## src/rtl/pipeline_stall_controller.sv

```systemverilog
// Prioritised stall/flush sequencer for the 5-stage pipeline: merges hazard, branch and
// SRAM-wait conditions, guards memory waits with a timeout FSM, and keeps stall counters.
module pipeline_stall_controller #(
    parameter int MEM_TIMEOUT = 16,
    parameter int CNT_W       = 16
) (
    input  logic             clk,
    input  logic             rst,
    input  logic             hazard_detected,
    input  logic             branch_taken,
    input  logic             mem_req,
    input  logic             sram_ready,
    input  logic             clr_counters,
    output logic             freeze_pc,
    output logic             freeze_if_id,
    output logic             bubble_id_ex,
    output logic             flush_if_id,
    output logic             flush_id_ex,
    output logic             freeze_back,
    output logic             timeout_err,
    output logic [CNT_W-1:0] hazard_cycles,
    output logic [CNT_W-1:0] flush_count,
    output logic [CNT_W-1:0] mem_wait_cycles
);
    localparam int WC_W = $clog2(MEM_TIMEOUT) + 1;
    localparam logic [WC_W-1:0] WC_LAST = WC_W'(MEM_TIMEOUT - 1);

    typedef enum logic [1:0] {RUN, MEM_WAIT, ERROR} state_t;

    state_t          state;
    logic [WC_W-1:0] wait_cnt;
    logic            mem_busy;
    logic [2:0]      cnt_inc;
    logic [CNT_W-1:0] cnt [3];

    assign mem_busy = mem_req & ~sram_ready;

    // Controls are gated by rst so they read 0 the moment reset is asserted.
    always_comb begin
        freeze_pc    = 1'b0;
        freeze_if_id = 1'b0;
        bubble_id_ex = 1'b0;
        flush_if_id  = 1'b0;
        flush_id_ex  = 1'b0;
        freeze_back  = 1'b0;
        timeout_err  = 1'b0;
        if (!rst) begin
            if (state == ERROR) begin
                freeze_pc    = 1'b1;
                freeze_if_id = 1'b1;
                freeze_back  = 1'b1;
                timeout_err  = 1'b1;
            end else if (mem_busy) begin
                freeze_pc    = 1'b1;
                freeze_if_id = 1'b1;
                freeze_back  = 1'b1;
            end else if (branch_taken) begin
                flush_if_id  = 1'b1;
                flush_id_ex  = 1'b1;
            end else if (hazard_detected) begin
                freeze_pc    = 1'b1;
                freeze_if_id = 1'b1;
                bubble_id_ex = 1'b1;
            end
        end
    end

    always_ff @(posedge clk or posedge rst) begin
        if (rst) begin
            state    <= RUN;
            wait_cnt <= '0;
        end else begin
            case (state)
                RUN: begin
                    if (mem_busy) begin
                        state    <= MEM_WAIT;
                        wait_cnt <= WC_W'(1);
                    end
                end
                MEM_WAIT: begin
                    if (!mem_busy) begin
                        state    <= RUN;
                        wait_cnt <= '0;
                    end else if (wait_cnt == WC_LAST) begin
                        state    <= ERROR;
                    end else begin
                        wait_cnt <= wait_cnt + WC_W'(1);
                    end
                end
                default: state <= ERROR;
            endcase
        end
    end

    // Counters sample this cycle's controls; they hold once the FSM is in ERROR.
    assign cnt_inc = {mem_busy & (state != ERROR), flush_if_id, bubble_id_ex};

    generate
        for (genvar gi = 0; gi < 3; gi++) begin : g_cnt
            always_ff @(posedge clk or posedge rst) begin
                if (rst) begin
                    cnt[gi] <= '0;
                end else if (clr_counters) begin
                    cnt[gi] <= '0;
                end else if (cnt_inc[gi] && (state != ERROR) && (cnt[gi] != {CNT_W{1'b1}})) begin
                    cnt[gi] <= cnt[gi] + CNT_W'(1);
                end
            end
        end
    endgenerate

    assign hazard_cycles   = cnt[0];
    assign flush_count     = cnt[1];
    assign mem_wait_cycles = cnt[2];
endmodule

```

## config.mk

```make
export PLATFORM = asap7
export DESIGN_NAME = pipeline_stall_controller
export DESIGN_NICKNAME = d
export VERILOG_FILES = /design/src/rtl/pipeline_stall_controller.sv
export SDC_FILE = /design/constraint.sdc
export NUM_CORES = 1
export LEC_CHECK = 0
export ABC_AREA = 1
export BUFFER_PORTS_ARGS = -buffer_cell BUFx4_ASAP7_75t_R
export CAP_MARGIN = 20
export CORE_ASPECT_RATIO = 1.5
export CORE_MARGIN = 1.5
export CORE_UTILIZATION = 50
export CORNER = BC
export CTS_CLUSTER_SIZE = 10
export DETAILED_ROUTE_END_ITERATION = 16
export PLACE_DENSITY = 0.72
export SKIP_LAST_GASP = 1
export SYNTH_ARGS = -nofsm -noshare
export SYNTH_HDL_FRONTEND = slang
export SYNTH_SLANG_ARGS = --single-unit
```

## constraint.sdc

```tcl
# times in ps, capacitances in fF
create_clock -name clk -period 470 [get_ports clk]
set_input_delay 23.5 -clock clk [delete_from_list [all_inputs] [get_ports clk]]
set_output_delay 23.5 -clock clk [all_outputs]
set_load 10 [all_outputs]
```

=== Yosys cells after proc, flatten, opt, wreduce, memory -nomap -nowiden ===
Index checks and enable logic that the tools add are counted.

* Register bits after elaboration: 55
* Latch bits: 0
* Bits in writable memories: 0
* Memory bits (read-only): 0
* Input port bits: 7
* Output and inout bits: 55
* Word-level logic and storage cells: 66
* Memories kept: 0

* Add/sub/neg operators: 4
* Multipliers: 0
* Div/mod/pow operators: 0
* Magnitude comparators: 0
* Equality and inequality tests: 10
* Shifts and indexed selects: 0
* Multiplexer cells: 31
* Bitwise operators: 3
* Reduce and logical (&&, ||, !) cells: 13

{| class="wikitable"
|+ Operators by type and width
! kind !! count
|-
| $mux 16 || 6
|-
| $add 16x1->16 const B || 3
|-
| $ne 16x16->1 const B || 3
|-
| $mux 1 || 17
|-
| $mux 5 || 3
|-
| $pmux 5 s2 || 1
|-
| $reduce_bool 2->1 || 4
|-
| $logic_and 1x1->1 || 6
|-
| $mux 2 || 3
|-
| $ne 3x3->1 const B || 2
|-
| $add 5x1->5 const B || 1
|-
| $eq 5x4->1 const B || 1
|-
| $ne 2x2->1 const B || 2
|-
| $pmux 2 s2 || 1
|-
| $reduce_and 3->1 || 1
|-
| $and 1x1->1 || 2
|-
| $eq 2x1->1 const B || 1
|-
| $eq 2x2->1 const B || 1
|-
| $logic_not 2->1 || 1
|-
| $reduce_and 2->1 || 1
|-
| $not 1->1 || 1
|}

=== Depth between registers and ports, before layout ===
Gate-level depths: netlist of the first run.

* Depth after elaboration: 9
* Mapped depth: 9
* Gate-level depth less buffers: 8

=== Worst setup path after synthesis of the first run ===
No wires, ideal clock.

* Kind: input-to-reg
* Start point: input rst
* End point: register cnt (netlist bit hazard_cycles[8])
* Setup time: 15.1 ps
* Arrival time: 219.2 ps
* Required time: 454.9 ps
* Path slack: 235.7 ps
* Stages: 6
* Path buffers: 0
* Cells stage by stage: INVx2 > NAND3x1 > NOR2x2 > NAND2x1 > OAI21x1 > NOR2x1

* Word-level cells in the longest chain between the ends: 4

{| class="wikitable"
|+ RTL lines
! item !! RTL line !! text
|-
| start, declared || 8 || <nowiki>input logic rst,</nowiki>
|-
| $mux 1 || 47 || <nowiki>if (!rst) begin</nowiki>
|-
| via bubble_id_ex || 16 || <nowiki>output logic bubble_id_ex,</nowiki>
|-
| $logic_and 1x1->1 (2 in series) || 105 || <nowiki>end else if (cnt_inc[gi] && (state != ERROR) && (cnt[gi] != {CNT_W{1'b1}})) begin</nowiki>
|-
| $reduce_bool 2->1 (no source line) || n/a ||
|-
| end signal, assigned by index || 106 || <nowiki>cnt[gi] <= cnt[gi] + CNT_W'(1);</nowiki>
|-
| end, declared || 34 || <nowiki>logic [CNT_W-1:0] cnt [3];</nowiki>
|}

The timed path passes the listed nets, and every way through them passes these cells.
A chain may end at the register's enable or synchronous reset.

=== Final worst setup path of the first run ===
* Start point: register cnt (netlist bit mem_wait_cycles[0])
* End point: register cnt (netlist bit mem_wait_cycles[7])

* Word-level cells in the longest chain between the ends: 3
* Elaborated cells on any way between the ends: 6
* Classes of those cells: 1 x add/sub; 1 x eq/ne; 2 x mux; 2 x reduce/logical

{| class="wikitable"
|+ RTL lines
! item !! RTL line
|-
| $add 16x1->16 or $ne 16x16->1 (tied branches) || 106, 105
|-
| $mux 16 or $logic_and 1x1->1 (tied branches) || 105
|-
| $mux 16 or $reduce_bool 2->1 (tied branches) || n/a
|}

Parallel ways exist; a longest one is shown, timed or not. The select of a mux whose other input is x is not followed.

==> summary.txt, run 1 <==
Floorplan
  – I/O pin count: 62
  – Chip Height: approximately 17 µm
  – Die Area: roughly 200 µm²
  – Die width: between 10 and 15 µm
  – Core area: 122.5 µm²
  – Initial Util: slightly above 50%
  – Row cnt: 50

Yosys
  – Area leader, netlist: DFFASRHQNx1
  – Async set-reset flop share out of synthesis: between 90% and 100%
  – Mapped cell area: 61.97 µm²
  – Syn Inst Count: 505
  – Netlist cell types: 25
  – Post-synth top cells: NAND2x1, NOR2x1, INVx1
  – Synth warnings: 1
  – Most frequent cell after synthesis: NAND2x1
  – Seq/Total Area, Yosys: between 30% and 40%
  – Synth top area share: approximately a third
  – Top_reg_cell synth: DFFASRHQNx1
  – Flops & latches, synth: 55
  – Syn Area/Cell: 0.1227 µm²
  – Synth top area cells: DFFASRHQNx1, NAND2x1, NOR2x1

CTS
  – PostCTS Resize Cnt: 0
  – Total setup buffers inserted after CTS: 0
  – Clk slew on worst S/H paths: 24 ps
  – Root buf cell: BUFx4
  – Clk sinks: 55
  – H-tree depth: 2
  – Max clock buf depth: 2
  – Skew-Pair Late Insertion Delay: 46 ps
  – CTS Hold Bufs: 0
  – Num CTS Buffers: 5
  – CTS tree: done

Finish
  – Non-filler cells, final: 721
  – Share of post-route cells with drive strength above 1: between 20% and 30%
  – FF/Latch Area: about 21 µm²
  – FILL cells: just over 700
  – ANT cells: 0
  – Nets: approximately 630
  – Multi-input logic area: ~37 µm²
  – Area Growth Syn to Fin: 19.13%

Critical path
  – Critical Path AT: ~290 ps
  – Critical path required time: between 500 and 600 ps
  – Max FO, Critical Path: 14
  – CP Launch Type: flip-flop
  – CP endpoint kind: flip-flop
  – Worst Path Class, Setup: flip-flop to flip-flop
  – R2R Setup Slk: roughly 220 ps

Route
  – Post-route ant nets: 0
  – Via-to-Cell Ratio: ~5.9
  – Drt first pass iters: 3
  – Initial DRC count: 59
  – Post-route DRC: 0
  – Routed length per placed instance: between 1.5 and 2 µm
  – Vias: about 4.3k
  – WL final: around 1.2 mm

Run status
  – Status: finished clean

STA
  – Worst slew margin: 37.38%
  – Pins Over Slew Limit: 0
  – Final hold viol count: 0
  – Period minus WS final: roughly 250 ps
  – Worst-Margin Slew: roughly 200 ps
  – Setup TNS: 0 ps
  – Clk_skew: between 3 and 4 ps
  – Fmax: about 4000 MHz
  – Period utilization: between 50% and 60%
  – RSZ-0062 raised after global routing: false
  – Final Setup Violations: 0

Global route
  – Gr usage total: 7.244%
  – Global-route wire length before repair: about 2.0 mm
  – Number of global-route vias before repair: approximately 4.2k
  – Remaining Overflow, GRT: 0
  – Largest net degree at the start of global routing: roughly 60

Placement
  – Inst Count DP: 713
  – Dpl hpwl: around 930 µm
  – PortBufs: just over 60
  – Placer Congestion: ~0.54

Job
  – Number of max-cap violations: 0

Pwr
  – Peak VDD IR: 2.124 mV
  – Combinational share of power: ~19%
  – Clock network power share: roughly 41%
  – Switch share: ~38%
  – Sw power: roughly 96 µW
  – Leakage: 0.03700 µW
  – Pint: around 160 µW
  – Seq pwr share: about 40%
  – Power Dens Cells: 3445 nW/µm²

Worst hold path
  – Min-Delay Path Class: input port to flip-flop
[per-stage QoR]
stage	hold WS [ps]	cell area (µm²)	total power, µW	worst slack, ps	utilization [%]
final	6.108	73.82	254.3	222.0	60.27
after global routing	7.864	73.82	262.7	210.5	60.27
after CTS	6.224	73.82	256.5	222.0	60.27
after detailed placement	39.26	72.87	153.0	201.5	59.50
after global placement	37.97	72.87	152.6	207.7	59.50
after floorplan	35.58	64.33	144.5	235.7	-
[layer usage]
| layer | GRT usage, % | up-vias | wire length (µm) |
|---|---|---|---|
| M2 | 14.28 | 2333 | 407 |
| M3 | 16.87 | 178 | 661 |
| M6 | 0 | 0 | 0 |
| M5 | 1.646 | 2 | 27 |
| M7 | 0 | - | 0 |
| M4 | 1.913 | 38 | 71 |
| M1 | - | 1699 | - |
[final timing paths]
kind / startpoint / cells past startpoint / to
max in group asynchronous: rst / 2 / hazard_cycles[14]
hold / removal: clr_counters / 2 / flush_count[15]
setup reg to reg: mem_wait_cycles[0] / 7 / mem_wait_cycles[7]
hold reg to reg: wait_cnt[4] / 1 / wait_cnt[4]
setup / recovery: mem_wait_cycles[0] / 7 / mem_wait_cycles[7]
min in group asynchronous: rst / 2 / wait_cnt[0]
[flip-flops by register name, indices dropped and copies added, names as in the netlist]
name             count
flush_count         16
hazard_cycles       16
mem_wait_cycles     16
wait_cnt             5
state                2
[placed cells by master, fill, tap and decap left out, types with 2 or more instances in the layout]
master / netlist / final
NAND2x1: 136 / 136
NOR2x1: 86 / 86
INVx1: 70 / 70
BUFx4: 0 / 66
DFFASRHQNx1: 55 / 55
TIEHIx1: 1 / 55
AOI21x1: 43 / 43
XOR2x2: 17 / 17
AND2x2: 16 / 16
OAI21x1: 12 / 12
NOR2x2: 11 / 11
AO21x1: 11 / 11
INVx2: 8 / 8
NAND3x1: 8 / 8
NAND2x2: 7 / 7
AND3x1: 5 / 5
AOI211x1: 4 / 4
OA21x2: 2 / 2
AND4x1: 2 / 2
BUFx8: 0 / 2
[critical path: stages, from the launching register on]
cell,delay (ps)
DFFASRHQNx1,59
NOR2x2,24
NAND2x2,20
NOR2x2,22
AOI21x1,56
INVx2,30
NAND2x1,16
AOI21x1,8
[power groups by stage]
stage	Clock, µW	Combinational, µW	Sequential (µW)
6_report	105	47.0	102
2_1_floorplan	0	39.1	105
5_1_grt	111	49.4	103
3_5_place_dp	0	47.2	106
4_1_cts	107	47.3	102
3_3_place_gp	0	46.9	106
[layout make-up]
cell class | instances | area share (%)
Clock buffer | 7 | 1.165
Timing Repair Buffer | 61 | 8.434
Multi-Input combinational cell | 364 | 50.05
Tap cell | 100 | 3.950
Inverter | 78 | 4.780
Tie cell | 55 | 3.259
Clock inverter | 1 | 0.1185
Sequential cell | 55 | 28.24
[cells by family after synthesis]
logic type / share of synthesized area [%]
compound gates: 13.36
buf+inv: 6.659
flops: 33.65
xor+xnor: 4.400
simple gates: 41.86
other cells: 0.07059
(Power assumes the default switching activity.)
==> inputs of run 2 (changes only) <==
- clock period: 470 -> 230 ps (I/O delays scaled with it)
==> summary.txt, run 2 (synthesized netlist as in run 1, its figures left out) <==
Critical path
  – Critical Path AT: between 200 and 300 ps
  – Reg2reg start: flush_count[0]
  – Critical path startpoint: flush_count[0]
  – Max FO, Critical Path: 9
  – Worst Path Class, Setup: flip-flop to flip-flop
  – CP endpoint kind: flip-flop
  – Critical path required time: ~270 ps
  – CP Launch Type: flip-flop

Pwr
  – Leakage: 0.03859 µW
  – Seq pwr share: a little over a third
  – Clock network power share: between 40% and 50%
  – Combinational share of power: between 15 and 20%
  – Peak VDD IR: between 4 and 5 mV
  – Switch share: between 30% and 40%
  – Sw power: between 200 and 250 µW
  – Pint: about 370 µW
  – Power Dens Cells: 7613 nW/µm²

STA
  – Setup TNS: 0 ps
  – Pins Over Slew Limit: 0
  – Fmax: about 4600 MHz
  – RSZ-0062 raised after global routing: false
  – Worst slew margin: between 50% and 60%
  – Period minus WS final: 217.0 ps
  – Final Setup Violations: 0
  – Clk_skew: around 3.4 ps
  – Period utilization: between 90 and 100%
  – Worst-Margin Slew: ~130 ps
  – Final hold viol count: 0
  – Minimum hold slack: approximately 7.8 ps

CTS
  – H-tree depth: 2
  – Clk sinks: between 50 and 60
  – Num CTS Buffers: 5
  – Clk slew on worst S/H paths: around 24 ps
  – CTS tree: done
  – Max clock buf depth: 2
  – Skew-Pair Late Insertion Delay: about 45 ps
  – Root buf cell: BUFx4
  – Total setup buffers inserted after CTS: 0

Route
  – Routed M2 length: 411 µm
  – Drt first pass iters: 3
  – Post-route DRC: 0
  – M3 wire len: ~700 µm
  – Routed length per placed instance: between 1.5 and 2 µm
  – Post-route ant nets: 0
  – Uppermost routed layer: M5
  – Via-to-Cell Ratio: between 5 and 6
  – Initial DRC count: 98
  – Routed wire length on M4: 77 µm
  – Vias: between 4k and 5k
  – WL final: between 1 and 1.5 mm

Global route
  – Gr usage total: around 7.4%
  – Global-route wire length before repair: 1.997 mm
  – Largest net degree at the start of global routing: 56
  – Number of global-route vias before repair: about 4.3k
  – Remaining Overflow, GRT: 0

Finish
  – Share of post-route cells with drive strength above 1: 23.15%
  – FILL cells: approximately 700
  – Commonest cells after routing, fill and taps aside: NAND2x1, NOR2x1, INVx1, BUFx4
  – Nets: approximately 640
  – ANT cells: 0
  – Area Growth Syn to Fin: 21.44%
  – Commonest non-fill, non-tap cell in the layout: NAND2x1

Floorplan
  – Initial Util: between 50% and 60%
  – Die Area: approximately 200 µm²
  – Core area: approximately 120 µm²
  – Row cnt: 50
  – I/O pin count: slightly above 60
  – Die width: about 12 µm
  – Chip Height: ~17 µm

Worst hold path
  – Hold path start: sram_ready
  – Min-Delay Path Class: input port to flip-flop

Placement
  – PortBufs: around 60
  – Placer Congestion: ~0.54
  – Dpl hpwl: 949.3 µm

Run status
  – Status: finished clean

Job
  – Number of max-cap violations: 0
[run 2: cell types whose count changed in the layout (fill, tap and decap cells not counted), sizes merged]
cell and delta:
INV -1, BUF +15
[run 2: layout make-up]
class | instances | area (µm²) | share of cell area (%)
Multi-Input combinational cell | 364 | 36.95 | 49.10
Sequential cell | 55 | 20.85 | 27.71
Timing Repair Buffer | 75 | 7.377 | 9.804
Inverter | 78 | 3.543 | 4.708
Tap cell | 100 | 2.916 | 3.875
Tie cell | 55 | 2.406 | 3.197
Clock buffer | 8 | 1.210 | 1.608
[run 2: through the flow]
step | instances | util [%] | power [µW] | area, µm² | setup WS (ps)
floorplan | 559 | - | 295.3 | 64.33 | 7.720
global placement | 722 | 60.14 | 313.6 | 73.66 | 20.01
detailed placement | 722 | 60.14 | 314.2 | 73.66 | 17.17
CTS | 735 | 61.43 | 575.8 | 75.23 | 4.774
global route | 735 | 61.44 | 589.5 | 75.25 | 1.802
finish | 735 | 61.44 | 572.9 | 75.25 | 13.04
[run 2: repair_timing]
action                                  CTS  global route
endpoints found under the setup margin    0             2
hold buffers                              5             0
gates resized for setup                   0             1
endpoints found under the hold margin     9             0
[run 2: worst paths after layout]
kind,endpoint,slack [ps],cells after the start
max,flush_count[10],13,7
min,wait_cnt[0],8,5
max reg2reg,flush_count[10],13,7
min reg2reg,wait_cnt[4],38,1
max in group asynchronous,hazard_cycles[2],184,3
min in group asynchronous,state[0],16,3
[run 2: power groups by stage]
stage / clock, µW / sequential, µW / combinational [µW]
floorplan: 0 / 215 / 79.9
global placement: 0 / 216 / 97.9
detailed placement: 0 / 216 / 98.2
CTS: 266 / 209 / 101
global route: 275 / 210 / 105
finish: 264 / 209 / 100
[run 2: critical path: stages (launching register included)]
cell	delay, ps
DFFASRHQNx1	58
NOR2x2	22
NAND2x2	20
NOR2x2	19
AOI21x1	37
NOR2x2	30
NAND2x1	15
NAND2x1	8
[run 2: layer usage]
layer	track usage (%)	vias up
M6	0	0
M5	1.388	0
M4	2.148	41
M2	14.21	2338
M3	17.62	144
M7	0	-
M1	-	1727
==> inputs of run 3 (changes only) <==
- CORE_UTILIZATION: 50 -> 40
- PLACE_DENSITY: 0.72 -> 0.6
==> summary.txt, run 3 (synthesized netlist as in run 1, its figures left out) <==
Route
  – Drt first pass iters: 4
  – Initial DRC count: 72
  – Vias: between 4k and 5k
  – WL final: 1.267 mm
  – Routed length per placed instance: ~1.7 µm
  – Post-route DRC: 0
  – Via-to-Cell Ratio: 5.718
  – Post-route ant nets: 0

Pwr
  – Power Dens Cells: 7018 nW/µm²
  – Leakage: roughly 0.038 µW
  – Peak VDD IR: 2.595 mV

Global route
  – Remaining Overflow, GRT: 0
  – Number of global-route vias before repair: about 4.3k
  – Largest net degree at the start of global routing: between 50 and 60
  – Gr usage total: about 6.5%
  – Global-route wire length before repair: between 2 and 2.5 mm

CTS
  – Max clock buf depth: 2
  – Skew-Pair Late Insertion Delay: ~47 ps
  – Clk slew on worst S/H paths: 24 ps
  – H-tree depth: 2
  – Num CTS Buffers: 5
  – Root buf cell: BUFx4
  – CTS tree: done
  – Clk sinks: between 50 and 60

Placement
  – PortBufs: ~60
  – Dpl hpwl: ~1000 µm
  – Post-place setup slack: roughly 19 ps
  – Placer Congestion: ~0.52

Critical path
  – Worst R2R End: flush_count[8]
  – Critical path startpoint: state[1]
  – CP endpoint kind: output pin
  – Worst Path Class, Setup: flip-flop to output pin
  – CP bufs+invs: 3
  – Worst R2R Path Depth: 7
  – Cell depth of the worst setup path: 5
  – Delay-heaviest family, CP: buffers and inverters
  – CP Launch Type: flip-flop
  – CP Capture Point: flush_if_id
  – Most used cell, CP: INVx2
  – Slowest cell on the critical path: DFFASRHQNx1
  – Critical Path AT: 203 ps
  – Max FO, Critical Path: 7
  – Critical path required time: 219 ps
  – Reg2reg start: flush_count[6]
  – R2R Setup Slk: ~16 ps
  – CP cell instances: INVx2 -> NAND2x2 -> NAND3x2 -> INVx2 -> BUFx4
  – Crit-path max cell delay: ~50 ps

Job
  – Number of max-cap violations: 0

STA
  – Post-route setup slack: about 15 ps
  – Worst slew margin: slightly below 60%
  – Setup TNS: 0 ps
  – Period minus WS final: about 210 ps
  – Final hold viol count: 0
  – Pins Over Slew Limit: 0
  – RSZ-0062 raised after global routing: false
  – Final Setup Violations: 0
  – Clk_skew: ~3.8 ps
  – Period utilization: between 90% and 100%
  – Fmax: approximately 4700 MHz
  – Worst-Margin Slew: approximately 130 ps

Finish
  – ANT cells: 0
  – Commonest cells after routing, fill and taps aside: NAND2x1, NOR2x1, INVx1, BUFx4
  – Area Growth Syn to Fin: 21.76%
  – Multi-input logic area: between 30 and 40 µm²
  – FF/Latch Area: around 21 µm²
  – Nets: 642
  – FILL cells: approximately 890
  – Commonest non-fill, non-tap cell in the layout: NAND2x1
  – Share of post-route cells with drive strength above 1: about a quarter

Worst hold path
  – Hold depth: 4
  – Hold path start: mem_req
  – Min-Delay Path Class: input port to flip-flop

Run status
  – Status: finished clean

Floorplan
  – Row cnt: 56
  – Initial Util: 40.58%
  – Die width: around 13 µm
  – Chip Height: ~18 µm
  – Die Area: 240.1 µm²
  – Core area: 152.7 µm²
  – I/O pin count: between 60 and 70
## run 3: worst min-delay path: stages
cell	delay [ps]
BUFx2	10
BUFx4	18
NAND2x2	16
AOI211x1	11
## run 3: how the worst min path moves through the flow
stage | endpoint
floorplan | state[0]
global placement | wait_cnt[4]
detailed placement | wait_cnt[4]
CTS | state[0]
global route | state[0]
finish | state[0]
## run 3: power by group
| group | total [µW] | switching, µW | leakage (µW) | internal (µW) |
|---|---|---|---|---|
| clock | 219 | 130 | 0.000739 | 88.5 |
| combinational | 102 | 72.3 | 0.0322 | 29.9 |
| sequential | 208 | 5.58 | 0.00551 | 203 |
| total | 529 | 208 | 0.0384 | 321 |
## run 3: stage by stage
| step | power, µW | hold WS, ps | utilization, % | instances | cell area [µm²] |
|---|---|---|---|---|---|
| after global placement | 315.5 | 37.71 | 48.57 | 735 | 74.15 |
| after global routing | 547.6 | 8.895 | 49.42 | 748 | 75.45 |
| after floorplan | 295.3 | 24.50 | - | 559 | 64.33 |
| after detailed placement | 316.1 | 37.53 | 48.57 | 735 | 74.15 |
| after CTS | 534.6 | 7.579 | 49.41 | 748 | 75.44 |
| final | 529.5 | 8.770 | 49.42 | 748 | 75.45 |
## run 3: metal layers
layer	GRT usage, %	wire, µm
M3	14.99	707
M2	13.02	475
M6	0	0
M7	0	0
M5	1.695	33
M4	1.521	50
## run 3: final cells by class
| class | instances | share of cell area [%] |
|---|---|---|
| repair buffers | 76 | 9.971 |
| clock inverters | 2 | 0.2319 |
| well taps | 112 | 4.329 |
| clock buffers | 6 | 0.9855 |
| inverters | 78 | 4.696 |
| tie cells | 55 | 3.188 |
| multi-input cells | 364 | 48.97 |
| flip-flops and latches | 55 | 27.63 |
## run 3: repair_timing
action                                 4_1_cts  5_1_grt
setup buffers                                0        0
hold buffers                                 5        0
setup endpoints to repair                    0        2
endpoints found under the hold margin       10        0
gates resized for setup                      0        1
